**config.mk**
```make
export PLATFORM = asap7
export DESIGN_NAME = poly_solver
export DESIGN_NICKNAME = d
export VERILOG_FILES = /design/src/rtl/poly_solver.sv
export SDC_FILE = /design/constraint.sdc
export NUM_CORES = 2
export LEC_CHECK = 0
export ABC_AREA = 1
export BUFFER_PORTS_ARGS = -buffer_cell BUFx4_ASAP7_75t_R
export CAP_MARGIN = 40
export CELL_PAD_IN_SITES_DETAIL_PLACEMENT = 0
export CELL_PAD_IN_SITES_GLOBAL_PLACEMENT = 1
export CORE_UTILIZATION = 52
export CORNER = TC
export DETAILED_ROUTE_END_ITERATION = 6
export PLACE_DENSITY_LB_ADDON = 0.3
export SLEW_MARGIN = 20
export SYNTH_ARGS = -nofsm -noshare
export SYNTH_HDL_FRONTEND = slang
export SYNTH_SLANG_ARGS = --single-unit
```
**constraint.sdc**
```tcl
# times in ps, capacitances in fF
create_clock -name clk -period 2830 [get_ports clk]
set_input_delay 566 -clock clk [delete_from_list [all_inputs] [get_ports clk]]
set_output_delay 566 -clock clk [all_outputs]
set_load 0.5 [all_outputs]
```
**src/rtl/poly_solver.sv**
```systemverilog
// Sequential root search: scans x in [x_lo, x_hi] with a Horner engine, stopping at the first P(x) == target (mod 2^SW).
// Optional abort input is compiled in when POLY_SOLVER_ABORT_EN is defined.
module poly_solver #(
  parameter int DEGREE = 10,
  parameter int XW     = 16,
  parameter int CW     = 16,
  parameter int SW     = 32
) (
  input  logic                     clk,
  input  logic                     rst_n,
  input  logic                     start,
  input  logic [(DEGREE+1)*CW-1:0] coeff,
  input  logic [SW-1:0]            target,
  input  logic [XW-1:0]            x_lo,
  input  logic [XW-1:0]            x_hi,
`ifdef POLY_SOLVER_ABORT_EN
  input  logic                     abort,
`endif
  output logic                     busy,
  output logic                     done,
  output logic                     found,
  output logic [XW-1:0]            x_out,
  output logic [XW:0]              eval_count
);

  localparam int KW = (DEGREE > 1) ? $clog2(DEGREE + 1) : 1;

  typedef enum logic [2:0] {
    IDLE  = 3'd0,
    INIT  = 3'd1,
    EVAL  = 3'd2,
    CHECK = 3'd3,
    FIN   = 3'd4
  } state_t;

  state_t state, state_nxt;

  logic [(DEGREE+1)*CW-1:0] coef_q;
  logic signed [SW-1:0]     target_q;
  logic signed [XW-1:0]     x_hi_q;
  logic signed [XW-1:0]     x_cur;
  logic signed [SW-1:0]     acc;
  logic [KW-1:0]            k;
  logic signed [CW-1:0]     c_k;
  logic signed [CW-1:0]     c_top;
  logic                     hit;
  logic                     at_hi;
  logic                     abort_req;
  logic                     range_empty;

`ifdef POLY_SOLVER_ABORT_EN
  assign abort_req = abort;
`else
  assign abort_req = 1'b0;
`endif

  // One Horner step; only the low SW bits of the product are kept, so the
  // whole step wraps mod 2^SW exactly like the truncated combinational sum.
  function automatic logic signed [SW-1:0] horner_step(
    input logic signed [SW-1:0] a,
    input logic signed [XW-1:0] x,
    input logic signed [CW-1:0] c
  );
    logic signed [SW-1:0] x_ext;
    logic signed [SW-1:0] c_ext;
    x_ext = {{(SW-XW){x[XW-1]}}, x};
    c_ext = {{(SW-CW){c[CW-1]}}, c};
    return a * x_ext + c_ext;
  endfunction

  assign c_k         = coef_q[k*CW +: CW];
  assign c_top       = coef_q[DEGREE*CW +: CW];
  assign hit         = (acc == target_q);
  assign at_hi       = (x_cur == x_hi_q);
  assign range_empty = ($signed(x_lo) > $signed(x_hi));
  assign busy        = (state != IDLE);

  always_ff @(posedge clk or negedge rst_n) begin
    if (!rst_n) state <= IDLE;
    else        state <= state_nxt;
  end

  always_comb begin
    state_nxt = state;
    case (state)
      IDLE:  if (start) state_nxt = range_empty ? FIN : INIT;
      INIT:  state_nxt = abort_req ? FIN : EVAL;
      EVAL: begin
        if (abort_req)     state_nxt = FIN;
        else if (k == '0)  state_nxt = CHECK;
      end
      // A hit takes priority over a simultaneous abort.
      CHECK: state_nxt = (hit || abort_req || at_hi) ? FIN : INIT;
      FIN:   state_nxt = IDLE;
      default: state_nxt = IDLE;
    endcase
  end

  // done is registered from FIN, so it pulses in the cycle after FIN with busy already low.
  always_ff @(posedge clk or negedge rst_n) begin
    if (!rst_n) begin
      coef_q     <= '0;
      target_q   <= '0;
      x_hi_q     <= '0;
      x_cur      <= '0;
      acc        <= '0;
      k          <= '0;
      done       <= 1'b0;
      found      <= 1'b0;
      x_out      <= '0;
      eval_count <= '0;
    end else begin
      done <= (state == FIN);
      case (state)
        IDLE: begin
          if (start) begin
            coef_q     <= coeff;
            target_q   <= target;
            x_hi_q     <= x_hi;
            x_cur      <= x_lo;
            eval_count <= '0;
            found      <= 1'b0;
          end
        end
        INIT: begin
          acc <= {{(SW-CW){c_top[CW-1]}}, c_top};
          k   <= KW'(DEGREE - 1);
          if (abort_req) x_out <= x_cur;
        end
        EVAL: begin
          acc <= horner_step(acc, x_cur, c_k);
          k   <= k - KW'(1);
          if (abort_req) x_out <= x_cur;
        end
        CHECK: begin
          eval_count <= eval_count + (XW+1)'(1);
          if (hit) begin
            found <= 1'b1;
            x_out <= x_cur;
          end else if (abort_req || at_hi) begin
            found <= 1'b0;
            x_out <= x_cur;
          end else begin
            x_cur <= x_cur + XW'(1);
          end
        end
        default: ;
      endcase
    end
  end

endmodule
```
Word-level counts from Yosys, hierarchy flattened
Cells that the tools add are included.
{ "totals": {"register_bits": 314, "inputBits": 243, "out_inout_bits": 36, "word_cells": 61} }
{ "op_classes": {"n_addsub": 4, "multipliers": 1, "n_lt_le_gt_ge": 1, "n_eq_ne": 11, "shift": 1, "muxes": 19, "n_reduce_logical": 13} }
{ "op_table": {"columns": ["cell", "n"], "rows": [
  ["176-bit by 9-bit indexed part select with 16-bit output", 1],
  ["16-bit two-way mux", 5],
  ["32-bit one-hot mux with 2 select lines", 1],
  ["17-bit one-hot mux with 2 select lines", 1],
  ["32-bit by 16-bit adder with 32-bit output", 1],
  ["32-bit == test", 1],
  ["32-bit by 16-bit multiplier with 32-bit output", 1],
  ["16-bit one-hot mux with 2 select lines", 1],
  ["17-bit by 1-bit adder with 17-bit output, second input constant", 1],
  ["17-bit two-way mux", 1],
  ["16-bit by 2-bit adder with 16-bit output, second input constant", 1],
  ["16-bit == test", 1],
  ["16-bit > comparator", 1],
  ["3-bit two-way mux", 4],
  ["3-bit one-hot mux with 4 select lines", 1],
  ["2-bit inequality test, second input constant", 4],
  ["4-bit one-hot mux with 2 select lines", 1],
  ["2-bit AND reduction", 4],
  ["3-bit by 2-bit == test with 1-bit output, second input constant", 2],
  ["2-bit nonzero test", 3],
  ["4-bit logical NOT", 1],
  ["4-bit AND reduction", 1],
  ["4-bit by 1-bit subtractor with 4-bit output, second input constant", 1],
  ["3-bit by 1-bit == test with 1-bit output, second input constant", 1],
  ["other kinds (8)", 10]
]} }

Longest topological paths before layout
{ "logic_depth": {"word_depth": 4, "mapped_depth": 35, "mapped_depth_nobuf": 32} }

Worst setup path after synthesis
Ideal clock, no wire load.
{ "synth_timing": {"path_kind": "flip-flop to flip-flop", "from": "reg k[0]", "to": "reg acc[31]", "setup_time_ps": 19.4, "arrival_time_ps": 938.2, "required_ps": 2810.6, "setup_slack_ps": 1872.4, "stages_incl_launch_ff": 35, "n_path_buf": 5, "period_less_slack_ps": 957.6, "cell_sequence": "DFFASRHQNx1 -> BUFx12f -> INVx8 -> BUFx12f -> BUFx2 -> BUFx2 -> BUFx2 -> AOI21x1 -> OR3x1 -> AO32x1 -> XOR2x2 -> FAx1 -> INVx1 -> NOR2x1 -> OAI21x1 -> INVx1 -> FAx1 -> INVx1 -> FAx1 -> NOR2x1 -> INVx1 -> NAND2x1 -> AO21x1 -> AOI21x1 -> NOR2x1 -> INVx1 -> AOI22x1 -> AO21x1 -> AND4x1 -> NOR2x1 -> INVx1 -> AO21x1 -> AOI21x1 -> XOR2x2 -> AO21x1"} }
{ "synth_via": {"elab_chain_len": 3} }
{ "synth_lines": {"columns": ["element", "line_no", "rtl"], "rows": [
  ["start: declaration", "43", "logic [KW-1:0] k;"],
  ["start signal: assignment", "127", "k <= KW'(DEGREE - 1);"],
  ["start signal: assignment", "132", "k <= k - KW'(1);"],
  ["176-bit by 9-bit indexed part select with 16-bit output", "71", "assign c_k = coef_q[k*CW +: CW];"],
  ["32-bit by 16-bit adder with 32-bit output", "68", "return a * x_ext + c_ext;"],
  ["32-bit one-hot mux with 2 select lines", "114", "case (state)"],
  ["end signal: assignment", "126", "acc <= {{(SW-CW){c_top[CW-1]}}, c_top};"],
  ["end signal: assignment", "131", "acc <= horner_step(acc, x_cur, c_k);"],
  ["end: declaration", "42", "logic signed [SW-1:0] acc;"]
]} }
Every way passes these cells.
A chain may end at the register's enable or synchronous reset.

Worst setup path after layout
Ends and elaborated chain as after synthesis.

==> run metrics <==
Slew @ Worst Pin=256 ps; combinational family with the most area after synthesis=simple AND/OR/NAND/NOR gates; total of warnings raised by yosys=1; Crit path top cell by count=INVx1; min Tclk post-route=1041 ps; Final Net Count=4491; endpoints failing hold=0; Distinct cells, synth=42; Fillers=4687; DRT Wirelength=10100 um; Async S/R FF share, synth=1.00; Rows=105; Vias/cell=7.00; WP buf/inv=8; Worst-Skew Late Latency=92 ps; wire length of the first global-routing pass=15500 um; H-tree levels=1; setup-violating endpoint count in the final report=0; Initial Util=0.522; Critical Path AT=1110 ps; largest net degree at the start of global routing=110; synthesized area per cell=0.121 um^2; most common cell in the netlist=INVx1; FMAX=0.960 GHz; Initial DRC Count=709; Area contributors post-synth=DFFASRHQNx1 28%, FAx1 16%, NOR2x1 14%; Critical Path Source Type=flip-flop; XOR/XNOR Fraction of Synth Area=0.0715; Post CTS Setup Buffer Count=0; status=complete, no violations; reg2reg setup slack=1789 ps; Slew HR=0.201; gr ovfl total=0; Post-Route Setup TNS=0 ps; synth cell count leaders=746 x INVx1, 684 x NOR2x1, 429 x AO21x1, 330 x FAx1, 314 x DFFASRHQNx1; core area=805 um^2; post-synthesis cell count=3465; RSZ-0062 raised after global routing=no; fraction of layout cells with a size suffix above 1=0.173; multi-input logic area=253 um^2; CP endpoint=acc[31]; hpwl dp=7890 um; total track usage=0.132; reg-to-reg startpoint=k[0]; clock buffer depth=3; Slew Limit Fails=0; I/O pins=279; Worst-path clk slew=17 ps; CTS tree=built; final period utilization=0.368; wire per inst=2.41 um; # diodes=0; Synth Flop Type=DFFASRHQNx1; adder-cell share of the synthesized area=0.161; Crit Path Class=flip-flop to flip-flop; Pre-antenna DRT Iters=4; Die H=30.4 um; synthesized area=421 um^2; worst hold path type=flip-flop to flip-flop; full die area=927 um^2; Crit. End Element=flip-flop; Worst path top cell family by delay=adder cells; area delta synth->final=11.2%; cell count along the critical path=26; DRC Markers=0; Max Cap Viol=0; Worst R2R Path Depth=26; clock skew=10.9 ps; Yosys top cell area share=0.283; flip-flop and latch area=119 um^2; vias=29.3k; reg2reg end=acc[31]; Die Span X=30.4 um; synthesis-stage register bit count=314; CTS hold repair buffers=0; CP max FO=81; GPL Wtd Cong=0.611; vias in the first global route=27.7k; Port-buffer cells=278; Crit-path slowest cell=DFFASRHQNx1; Inserted Clock Buffers=19; Crit. Startpoint=k[0]; Compound-Gate Fraction of Synth Area=0.156; delay of the slowest critical-path stage=85 ps; register area share after synthesis=0.283; Final ANT Viol Nets=0; post-synthesis simple-gate area fraction=0.213; CTS-repair resized insts=0; Clock Sinks=314; root buffer cell=BUFx8; largest area contributor in the netlist=DFFASRHQNx1; critical path data required time=2898 ps
[worst min-delay path by stage]
stage | from | slack [ps] | cells past startpoint | end
floorplan | eval_count[11] | 67 | 1 | eval_count[11]
global placement | eval_count[11] | 68 | 1 | eval_count[11]
detailed placement | eval_count[11] | 69 | 1 | eval_count[11]
CTS | eval_count[11] | 69 | 1 | eval_count[11]
global route | eval_count[11] | 71 | 1 | eval_count[11]
finish | eval_count[11] | 69 | 1 | eval_count[11]
[final cells by class]
| type | count | area share |
|---|---|---|
| multi-input combinational | 2200 | 0.541 |
| sequential | 314 | 0.254 |
| timing repair buffer | 318 | 0.0718 |
| inverter | 751 | 0.0706 |
| tie | 314 | 0.0294 |
| tap | 263 | 0.0164 |
| clock buffer | 26 | 0.0146 |
| clock inverter | 6 | 0.00171 |
[worst reg2reg max path: cells and delay by family, from the launching register on]
kind / cells / stage delay (ps)
fa+ha+maj: 5 / 253
simple gates: 5 / 179
xor+xnor: 2 / 88
flops: 1 / 85
compound gates: 6 / 157
buf+inv: 8 / 258
[layer usage]
metal	routed length (um)	GRT usage	share of wire	vias up
M2	3560	0.313	0.35	16900
M4	1200	0.0344	0.12	216
M3	5050	0.274	0.50	1895
M1	-	-	-	10300
M5	277	0.0217	0.027	0
M6	0	0	0	0
M7	0	0	0	-
[cells by family after synthesis]
group / count (synthesis)
flip-flops: 314
other: 1
buffers and inverters: 950
AND/OR/NAND/NOR: 1013
AO/OA/AOI/OAI: 667
adder cells (fa/ha/maj): 333
XOR/XNOR: 187
[state kept, by name, summed over array words and instances (netlist names), 4 cells and up]
| name | count |
|---|---|
| x_out | 16 |
| target_q | 32 |
| x_hi_q | 16 |
| eval_count | 17 |
| k | 4 |
| acc | 32 |
| x_cur | 16 |
| coef_q | 176 |
[placed cells by master, fill, tap and decap left out, types with 2 or more instances in the layout]
cell / instances
BUFx3: 29
TIEHIx1: 314
BUFx16f: 20
OAI21x1: 35
INVx2: 2
OR2x2: 4
AND4x1: 7
FAx1: 330
XOR2x1: 5
XNOR2x2: 61
AOI21x1: 87
NOR2x1: 684
AND2x2: 94
INVx5: 2
XOR2x2: 121
INVx4: 2
NAND2x1: 110
OA211x2: 5
AOI22x1: 4
BUFx4: 277
DFFASRHQNx1: 314
INVx1: 746
BUFx10: 2
BUFx6f: 6
AO22x1: 17
OA21x2: 32
AO32x1: 38
MAJx2: 3
NOR2x2: 4
AO221x1: 18
AO21x1: 429
NAND3x1: 2
INVx3: 2
OR3x1: 25
BUFx8: 8
AND5x1: 7
AND3x1: 70
OR5x1: 2
[per-stage QoR]
step | setup slack, ps | cells | instance area [um^2] | hold WS (ps) | utilization
final | 1789 | 4192 | 468 | 68.5 | 0.581
after floorplan | 1872 | 3778 | 434 | 66.6 | -
after CTS | 1810 | 4188 | 467 | 68.8 | 0.580
after global placement | 1814 | 4153 | 458 | 68.3 | 0.569
after detailed placement | 1811 | 4156 | 459 | 69.3 | 0.570
after global routing | 1749 | 4192 | 468 | 70.9 | 0.581
Power is not shown: default switching activity piles up to over one toggle a cycle in this logic, so the estimate is an artifact.
